===== src/rtl/bk_alu_result_buffer.sv =====
// Result FIFO behind the combinational ALU: valid/ready on both sides, plus a
// sticky error flag and a saturating count of accepted errored results.
module bk_alu_result_buffer #(
   parameter int WIDTH = 8,
   parameter int DEPTH = 4,
   parameter int CNT_W = 8
) (
   input  logic                     clk,
   input  logic                     rst,
   input  logic                     in_valid,
   output logic                     in_ready,
   input  logic [2*WIDTH-1:0]       alu_out,
   input  logic                     alu_zero,
   input  logic                     alu_error,
   input  logic                     alu_invalid,
   input  logic [2:0]               alu_opcode,
   output logic                     out_valid,
   input  logic                     out_ready,
   output logic [2*WIDTH-1:0]       out_result,
   output logic                     out_zero,
   output logic                     out_error,
   output logic                     out_invalid,
   output logic [2:0]               out_opcode,
   output logic [$clog2(DEPTH):0]   count,
   output logic                     sticky_error,
   output logic [CNT_W-1:0]         err_count,
   input  logic                     clear_status
);

   localparam int PTR_W = $clog2(DEPTH);
   localparam int RW    = 2 * WIDTH;
   localparam logic [PTR_W:0]   FULL_CNT = (PTR_W + 1)'(DEPTH);
   localparam logic [CNT_W-1:0] ERR_MAX  = '1;

   typedef struct packed {
      logic [RW-1:0] result;
      logic          zero;
      logic          error;
      logic          invalid;
      logic [2:0]    opcode;
   } entry_t;

   entry_t           mem [DEPTH];
   entry_t           head;
   logic [PTR_W-1:0] wr_ptr;
   logic [PTR_W-1:0] rd_ptr;
   logic             push;
   logic             pop;

   always_comb begin
      in_ready  = !rst && (count < FULL_CNT);
      out_valid = (count != '0);
      push      = in_valid && in_ready;
      pop       = out_valid && out_ready;
      head      = mem[rd_ptr];
   end

   // Head fields are gated so an empty buffer never exposes stale storage.
   always_comb begin
      out_result  = '0;
      out_zero    = 1'b0;
      out_error   = 1'b0;
      out_invalid = 1'b0;
      out_opcode  = '0;
      if (out_valid) begin
         out_result  = head.result;
         out_zero    = head.zero;
         out_error   = head.error;
         out_invalid = head.invalid;
         out_opcode  = head.opcode;
      end
   end

   always_ff @(posedge clk) begin
      if (push) begin
         mem[wr_ptr] <= {alu_out, alu_zero, alu_error, alu_invalid, alu_opcode};
      end
   end

   always_ff @(posedge clk or posedge rst) begin
      if (rst) begin
         wr_ptr <= '0;
         rd_ptr <= '0;
         count  <= '0;
      end else begin
         if (push) wr_ptr <= wr_ptr + PTR_W'(1);
         if (pop)  rd_ptr <= rd_ptr + PTR_W'(1);
         if (push && !pop)      count <= count + (PTR_W + 1)'(1);
         else if (pop && !push) count <= count - (PTR_W + 1)'(1);
      end
   end

   // An errored push in the same cycle as clear_status restarts the count at 1.
   always_ff @(posedge clk or posedge rst) begin
      if (rst) begin
         sticky_error <= 1'b0;
         err_count    <= '0;
      end else if (push && alu_error) begin
         sticky_error <= 1'b1;
         if (clear_status)             err_count <= CNT_W'(1);
         else if (err_count != ERR_MAX) err_count <= err_count + CNT_W'(1);
      end else if (clear_status) begin
         sticky_error <= 1'b0;
         err_count    <= '0;
      end
   end

endmodule


===== config.mk =====
export PLATFORM = ihp-sg13g2
export DESIGN_NAME = bk_alu_result_buffer
export DESIGN_NICKNAME = d
export VERILOG_FILES = /design/src/rtl/bk_alu_result_buffer.sv
export SDC_FILE = /design/constraint.sdc
export NUM_CORES = 1
export LEC_CHECK = 0
export BUFFER_PORTS_ARGS = -buffer_cell sg13g2_buf_2
export CORE_MARGIN = 25
export CORE_UTILIZATION = 55
export CTS_CLUSTER_DIAMETER = 150
export DETAILED_ROUTE_END_ITERATION = 6
export PLACE_DENSITY = 0.88
export SKIP_LAST_GASP = 1
export SLEW_MARGIN = 30
export SYNTH_ARGS = -nofsm -noshare
export SYNTH_HDL_FRONTEND = slang
export SYNTH_SLANG_ARGS = --single-unit

===== constraint.sdc =====
create_clock -name clk -period 2.85 [get_ports clk]
set_input_delay 0 -clock clk [delete_from_list [all_inputs] [get_ports clk]]
set_output_delay 0 -clock clk [all_outputs]
set_load 0.05 [all_outputs]

==> impl_metrics.tcl, run 1 <==
set metrics [dict create \
    cp_slowest_stage_delay_ns 0.43 \
    crit_buf_inv 4 \
    critical_path.startpoint_type "input pin" \
    period_share_pct 65.04 \
    fin_crit_ns 1.854 \
    arrival_ns 2.08 \
    fillers 683 \
    required_ns 3.08 \
    cts_tree "done" \
    h-tree-depth 4 \
    gp_congestion 0.5085 \
    hold_path_end "err_count[3]" \
    drv_fanout 1 \
    final-hold-violation-count 0 \
    crit_type "in -> reg" \
    holdPathStages 3 \
    syn_area_mm2 0.008827 \
    min_path_type "in -> reg" \
    worst_path_max_delay_cell "dlygate4sd3_1" \
    postSynthCellCount 337 \
    tap_cells 0 \
    dp_hpwl_mm 10.63 \
    synth_area_per_cell_um2 26.19 \
    syn_to_final_growth_pct 21.27 \
    grtUsageTotal_pct 6.438 \
    reg2reg_to "mem[1][15]" \
    yosysUniqueCellTypes 32 \
    grt_overflow 0 \
    setup-violations-final 0 \
    cp_common_cell "dlygate4sd3_1" \
    cp_cell_sequence "dlygate4sd3_1, buf_2, nand2b_1, dlygate4sd3_1, nor2_2, nand3_1, buf_1, mux2_1" \
    yosysTopAreaCell "dfrbpq_1" \
    crit_family "buffers and inverters" \
    synth_area_leaders "dfrbpq_1, mux2_1, mux4_1" \
    violations "max-fanout violations" \
    cts-resized-gates 0 \
    clk_latency_ns 0.34 \
    cts_made_buffers 17 \
    clockRootBuffer "buf_4" \
    ant_nets 0 \
    start_util_pct 56.05 \
    r2r_cells 6 \
    power_mw 6.037 \
    max_freq_ghz 0.5395 \
    ys_seq_area_share_pct 57.72 \
    drt_pass1_iterations 4 \
    rsz0062_at_grt "false" \
    slew_violations 0 \
    grt_pass1_vias 3388 \
    crit_fanout 8 \
    wl_per_cell_um 26.79 \
    r2r_setup_slack_ns 1.35 \
    metal3RoutedLength_mm 6.027 \
    core_mm2 0.01575 \
    timing.rr.start "count[2]" \
    outcome "finished, violations left" \
    tns_ns 0 \
    metal4WireLength_um 83 \
    yosys_warnings 1 \
    leakage_nw 395.6 \
    fin_skew_ns 0.005485 \
    vias_per_cell 5.602 \
    drt_iter0_drc 169 \
    crit_cells 8 \
    grt_pass1_wl_mm 22.74 \
    max-cap-violations 0 \
    antenna_cells 0 \
    slew_headroom_pct 80.95 \
    io_pins 63 \
    io_buffers 62 \
    totalWireLength_mm 14.28 \
    synth-seq-cells 104 \
    drc 0 \
    die_w_um 176.7 \
    route.vias.total 2986 \
    clk_pin_slew_ns 0.04 \
    fp-row-count 33 \
    endpoint_kind "register" \
    wl_metal2_mm 8.169 \
    power.density_mw_per_mm2 563.9 \
    peakVddDrop_mv 9.213 \
    dieHeight_um 176.7 \
    dieArea_mm2 0.03122 \
    worst_slew_pin_slew_ns 0.4776 \
    layout-drive-gt1-share_pct 15.38 \
    min_from "clear_status" \
    grt_antenna_before_repair 0 \
    synth_top_area_share_pct 57.72 \
    grt_start_max_net_pins 17 \
    final_nets 554 \
    cts.sinks 104 \
    cts_buffer_depth 2 \
]
metrics by stage:
step | utilization [%] | area, µm² | hold WS, ns | instances | setup slack (ns)
after floorplan | - | 9458 | 0.1226 | 424 | 1.549
after global placement | 62.42 | 9829 | 0.1282 | 481 | 1.402
after detailed placement | 62.42 | 9829 | 0.1310 | 481 | 1.355
after CTS | 67.98 | 10710 | 0.1290 | 533 | 1.013
after global routing | 67.98 | 10710 | 0.1206 | 533 | 0.9119
final | 67.98 | 10710 | 0.1399 | 533 | 0.9963
cell usage after synthesis, drive strengths merged:
library cell    n
o21ai           3
tiehi           1
and3            2
inv             5
nand2b          5
nor2b           4
or2             2
or3             1
buf            26
and2           23
nand3b          1
dfrbpq        104
nand4           3
a22oi           1
and4            1
xor2            1
xnor2           5
a21oi           5
nand3           4
mux2           91
nor3            9
nor2            9
nand2           6
mux4           22
nor4            3
cells by family (layout without fill, tap and decap cells):
group	Yosys count	count (layout)	share of synthesized area [%]
mux	113	113	28.20
flops	104	104	57.72
simple gates	73	73	7.708
buf+inv	31	140	4.358
compound gates	9	9	0.9451
xor+xnor	6	6	0.9866
other cells	1	88	0.08222
per-layer routing:
layer | global-route usage, % | share of wire [%]
Metal3 | 9.885 | 42
Metal4 | 0 | 0.58
Metal2 | 16.62 | 57
Metal5 | 0 | 0
report_power, final:
part           internal (mW)  switching [mW]
sequential              2.87           0.249
combinational           1.05            1.08
clock                  0.433           0.351
cells in the final DEF, fill, tap and decap left out:
master / netlist / routed
dlygate4sd3_1: 0 / 27
buf_2: 6 / 62
nor2b_1: 4 / 4
xnor2_1: 5 / 5
or3_1: 1 / 1
mux4_1: 22 / 22
nand2b_1: 5 / 5
nand4_1: 3 / 3
nand3b_1: 1 / 1
nor4_1: 2 / 2
o21ai_1: 3 / 3
and3_1: 2 / 2
nand2_1: 6 / 6
and2_1: 23 / 23
nand3_1: 4 / 4
inv_1: 4 / 12
and4_1: 1 / 1
nor2_1: 8 / 8
tiehi: 1 / 88
buf_8: 2 / 16
xor2_1: 1 / 1
buf_4: 5 / 1
buf_1: 11 / 21
a22oi_1: 1 / 1
nor4_2: 1 / 1
nor2_2: 1 / 1
dfrbpq_1: 104 / 104
nor3_1: 9 / 9
or2_1: 2 / 2
inv_8: 1 / 1
mux2_1: 91 / 91
a21oi_1: 5 / 5
cell type report:
cell class	count	area [µm²]	share of cell area, %
Clock inverter	8	43.55	0.4068
Multi-Input combinational cell	201	3340	31.20
Clock buffer	17	391.9	3.661
Sequential cell	104	5095	47.59
Tie cell	88	638.7	5.966
Timing Repair Buffer	110	1156	10.80
Inverter	5	39.92	0.3729
flip-flops by register name, indices dropped and copies added, names as in the netlist:
| name | flops |
|---|---|
| mem | 88 |
| err_count | 8 |
| count | 3 |
| rd_ptr | 2 |
| wr_ptr | 2 |
| sticky_error | 1 |
worst max path at each step:
stage          startpoint          to  slack, ns
2_1_floorplan    count[2]   mem[1][0]       1.55
3_3_place_gp     count[2]  mem[1][16]       1.40
3_5_place_dp     count[2]  mem[1][15]       1.36
4_1_cts               rst   mem[3][8]       1.01
5_1_grt               rst  mem[3][19]       0.91
6_report              rst   mem[3][8]        1.0
tightest hold or removal path, cell delays in order:
cell           delay, ns
dlygate4sd3_1       0.34
buf_2               0.07
nor3_1              0.03
repair_timing:
item                                    4_1_cts  5_1_grt
setup buffers                                 0        0
endpoints found under the setup margin        0        0
hold buffers                                 27        0
endpoints found under the hold margin       105        0
No activity file was read; power rests on OpenSTA's default activity.
==> run 2: changes to the inputs <==
clock period = 1.9 ns   (was 2.85 ns; I/O delays follow)
==> run 2 against run 1 <==
  * The flow still finishes with violations (max-fanout violations)
  * Via count rose by 0.74%
  * Cell area rose by 0.19%
  * Cell count rose by 0.56%
  * Worst hold slack improved by 0.011 ns
  * Non-clock buffer count rose by 3
==> impl_metrics.tcl, run 2 (same netlist as run 1, synthesis figures left out) <==
set metrics [dict create \
    drt_iter0_drc 166 \
    worst_slew_pin_slew_ns 0.4769 \
    power.share.combinational_pct 35.2 \
    largest_reg_flops 88 \
    clk_latency_ns 0.34 \
    fillers 676 \
    clock_power_share_pct 12.9 \
    fin_crit_ns 1.541 \
    ant_nets 0 \
    power.internal_mw 6.529 \
    top_regs "mem: 88 flops, err_count: 8 flops, count: 3 flops" \
    grtUsageTotal_pct 6.571 \
    grt_overflow 0 \
    seq_power_share_pct 52.0 \
    cts_buffer_depth 2 \
    route.vias.total 3008 \
    p_sw_mw 2.545 \
    grt_start_max_net_pins 17 \
    clk_pin_slew_ns 0.04 \
    max-cap-violations 0 \
    required_ns 1.90 \
    crit_fanout 8 \
    min_path_type "in -> reg" \
    regMostFlops "mem" \
    setup-violations-final 0 \
    core_mm2 0.01575 \
    post-cts-setup-buffers 0 \
    grt_pass1_wl_mm 23.12 \
    max_freq_ghz 0.6490 \
    cts_tree "done" \
    io_pins 63 \
    violations "max-fanout violations" \
    wl_per_cell_um 27.70 \
    r2r_cells 6 \
    seq_area_mm2 0.005095 \
    critical_path.startpoint_type "register" \
    layout-drive-gt1-share_pct 16.04 \
    fin_area_mm2 0.01072 \
    h-tree-depth 4 \
    start_util_pct 56.05 \
    top_usage_layer "Metal2" \
    dieHeight_um 176.7 \
    outcome "finished, violations left" \
    antenna_cells 0 \
    dp_slack_ns 0.5545 \
    gp_congestion 0.5124 \
    leakage_nw 396.7 \
    hold_buffers 26 \
    syn_to_final_growth_pct 21.50 \
    drc 0 \
    dieArea_mm2 0.03122 \
    layout_commonest_cell "dfrbpq_1" \
    critPathCapture "out_result[15]" \
    slew_violations 0 \
    fin_skew_ns 0.004392 \
    cts.sinks 104 \
    multi_input_area_mm2 0.003340 \
    totalWireLength_mm 14.85 \
    slew_headroom_pct 80.98 \
    cts_made_buffers 17 \
    die_w_um 176.7 \
    final_cell_mix "dfrbpq_1, mux2_1, tiehi" \
    cts-resized-gates 0 \
    power.density_mw_per_mm2 846.1 \
    rsz0062_at_grt "false" \
    finalWorstSetupSlack_ns 0.3593 \
    drv_fanout 1 \
    arrival_ns 1.54 \
    period_share_pct 81.09 \
    grt_util_metal4_pct 0 \
    crit_type "reg -> out" \
    endpoint_kind "output port" \
    grt_pass1_vias 3350 \
    switching_share_pct 28.05 \
    tns_ns 0 \
    clockRootBuffer "buf_4" \
    use_metal2_pct 17.27 \
    dp_hpwl_mm 11.31 \
    final_nets 557 \
    use_metal3_pct 9.852 \
    final-hold-violation-count 0 \
    io_buffers 62 \
    vias_per_cell 5.612 \
    dpl_cell_area_mm2 0.009865 \
    reg2reg_to "mem[1][2]" \
    timing.rr.start "count[2]" \
    fp-row-count 33 \
    r2r_setup_slack_ns 0.55 \
    tap_cells 0 \
    grt_antenna_before_repair 0 \
    drt_pass1_iterations 4 \
    cp-startpoint "count[2]" \
    peakVddDrop_mv 10.49 \
]
## run 2: final cells by class
cell class,instances,area share [%]
Clock buffer,17,3.654
Tie cell,88,5.955
Sequential cell,104,47.50
Inverter,5,0.3722
Clock inverter,8,0.4060
Timing Repair Buffer,113,10.96
Multi-Input combinational cell,201,31.15
## run 2: stage by stage
step	hold WS, ns	std cells	total power, mW	util (%)
6_report	0.1507	536	9.074	68.11
5_1_grt	0.1433	536	9.474	68.11
4_1_cts	0.1380	536	9.140	68.11
3_5_place_dp	0.1332	485	7.932	62.65
3_3_place_gp	0.1288	485	7.836	62.65
2_1_floorplan	0.1226	424	7.151	-
## run 2: worst max-delay path: stages (launching register included)
cell and delay, ns:
dfrbpq_1 0.27, or3_1 0.22, buf_1 0.22, buf_1 0.21, and2_1 0.13, buf_2 0.15
## run 2: worst min path at each step
stage,start,to,slack [ns],depth (start not counted)
after floorplan,out_ready,rd_ptr[1],0.12,2
after global placement,clear_status,err_count[3],0.13,2
after CTS,clear_status,err_count[3],0.14,3
final,clear_status,err_count[3],0.15,3
after detailed placement,clear_status,err_count[3],0.13,2
after global routing,clear_status,err_count[3],0.14,3
## run 2: power by group through the flow
stage | sequential, mW | combinational, mW | clock (mW)
floorplan | 4.61 | 2.54 | 0
global placement | 4.71 | 3.13 | 0
detailed placement | 4.76 | 3.17 | 0
CTS | 4.73 | 3.22 | 1.19
global route | 4.81 | 3.40 | 1.27
finish | 4.72 | 3.19 | 1.17
## run 2: routing by layer
| metal | up-vias | routed length (µm) |
|---|---|---|
| Metal5 | - | 2 |
| Metal2 | 1360 | 8768 |
| Metal4 | 2 | 98 |
| Metal3 | 22 | 5978 |
| Metal1 | 1624 | - |
==> run 3: changes to the inputs <==
clock period = 1.6 ns   (was 1.9 ns; I/O delays follow)
==> run 3 against run 2 <==
  * Worst setup slack got worse by 0.21 ns
  * The run still ends with max-fanout violations unresolved
  * Sequential share of layout area is 0.10 points higher
  * Register-to-register slack worse by 0.33 ns
  * Sequential cell count stayed put
  * Non-clock buffer count fell by 2
  * Critical path type unchanged
  * Total power is 19% higher
  * Largest power group unchanged
  * Critical endpoint is now out_result[4]
==> impl_metrics.tcl, run 3 (same netlist as run 1, synthesis figures left out) <==
set metrics [dict create \
    finalWorstSetupSlack_ns 0.1473 \
    endpoint_kind "output port" \
    crit_type "reg -> out" \
    crit_fanout 8 \
    antenna_cells 0 \
    cts.sinks 104 \
    syn_to_final_growth_pct 21.23 \
    arrival_ns 1.45 \
    stdcell_count 534 \
    hold_buffers 25 \
    layout_commonest_cell "dfrbpq_1" \
    tap_cells 0 \
    min_path_type "in -> reg" \
    dieArea_mm2 0.03122 \
    placedCellCount 484 \
    clockRootBuffer "buf_4" \
    dp_hpwl_mm 11.21 \
    fillers 690 \
    seq_power_share_pct 51.9 \
    slew_violations 0 \
    fp-row-count 33 \
    wl_metal2_mm 8.817 \
    start_util_pct 56.05 \
    io_pins 63 \
    slew_headroom_pct 88.75 \
    final-hold-violation-count 0 \
    power.share.combinational_pct 35.3 \
    violations "max-fanout violations" \
    power.density_mw_per_mm2 1007 \
    peakVddDrop_mv 10.00 \
    dp_slack_ns 0.2205 \
    route.vias.total 3046 \
    required_ns 1.60 \
    tns_ns 0 \
    wl_per_cell_um 27.65 \
    worst_slew_pin_slew_ns 0.2820 \
    grt_overflow 0 \
    core_mm2 0.01575 \
    metal3RoutedLength_mm 5.898 \
    setup-violations-final 0 \
    drc 0 \
    layout-drive-gt1-share_pct 16.10 \
    clk_latency_ns 0.33 \
    dieHeight_um 176.7 \
    rsz0062_at_grt "false" \
    utilization_pct 67.96 \
    metal4WireLength_um 49 \
    largest_reg_flops 88 \
    outcome "finished, violations left" \
    gp_congestion 0.5091 \
    switching_share_pct 28.07 \
    drt_iter0_drc 130 \
    grt_antenna_before_repair 0 \
    clock_power_share_pct 12.9 \
    cts-resized-gates 0 \
    dpl_cell_area_mm2 0.009858 \
    power.internal_mw 7.748 \
    critical_path.startpoint_type "register" \
    drv_fanout 1 \
    top_regs "mem: 88 flops, err_count: 8 flops, count: 3 flops" \
    drt_pass1_iterations 4 \
    power_mw 10.77 \
    cts_buffer_depth 2 \
    die_w_um 176.7 \
    p_sw_mw 3.025 \
    max_freq_ghz 0.6884 \
    fin_skew_ns 0.003106 \
    leakage_nw 392.6 \
    vias_per_cell 5.704 \
    period_share_pct 90.79 \
    io_buffers 62 \
    final_cell_mix "dfrbpq_1, mux2_1, tiehi" \
    cts_tree "done" \
    totalWireLength_mm 14.76 \
    fin_crit_ns 1.453 \
    post-cts-setup-buffers 0 \
    max-cap-violations 0 \
    grt_start_max_net_pins 17 \
    cts_made_buffers 17 \
    whs_ns 0.03130 \
    ant_nets 0 \
    final_nets 555 \
    grt_pass1_vias 3311 \
    grtUsageTotal_pct 6.593 \
    grt_pass1_wl_mm 23.29 \
    h-tree-depth 4 \
    fin_area_mm2 0.01070 \
    clk_pin_slew_ns 0.03 \
    regMostFlops "mem" \
]
==> run 3: cell type report <==
cell class	instances	area, µm²	share of cell area (%)
Clock inverter	8	43.55	0.4069
Clock buffer	17	391.9	3.662
Timing Repair Buffer	111	1152	10.77
Inverter	5	39.92	0.3730
Multi-Input combinational cell	201	3340	31.21
Tie cell	88	638.7	5.968
Sequential cell	104	5095	47.61
==> run 3: critical path: stages (launching register included) <==
cell and delay (ns):
dfrbpq_1 0.31, buf_2 0.28, mux4_1 0.29, and2_1 0.09, buf_2 0.14
==> run 3: worst paths after layout <==
kind | slack, ns | startpoint | cells past startpoint | endpoint
setup / recovery | 0.15 | rd_ptr[0] | 4 | out_result[4]
max in group asynchronous | 1.42 | rst | 3 | rd_ptr[1]
min in group asynchronous | 0.15 | rst | 3 | err_count[1]
hold reg to reg | 0.31 | sticky_error | 2 | sticky_error
hold / removal | 0.03 | rst | 4 | wr_ptr[0]
setup reg to reg | 0.22 | count[2] | 6 | mem[1][2]
==> run 3: power by group through the flow <==
stage / Sequential [mW] / Combinational (mW) / Clock [mW]
4_1_cts: 5.60 / 3.85 / 1.41
3_5_place_dp: 5.64 / 3.79 / 0
2_1_floorplan: 5.47 / 3.02 / 0
5_1_grt: 5.70 / 4.06 / 1.51
6_report: 5.59 / 3.80 / 1.39
3_3_place_gp: 5.59 / 3.70 / 0
==> run 3: metal layers <==
| metal | global-route usage [%] | vias to the layer above | part of all wire [%] |
|---|---|---|---|
| Metal1 | - | 1614 | - |
| Metal2 | 17.62 | 1417 | 60 |
| Metal3 | 9.662 | 15 | 40 |
| Metal4 | 0 | 0 | 0.33 |
| Metal5 | 0 | - | 0 |
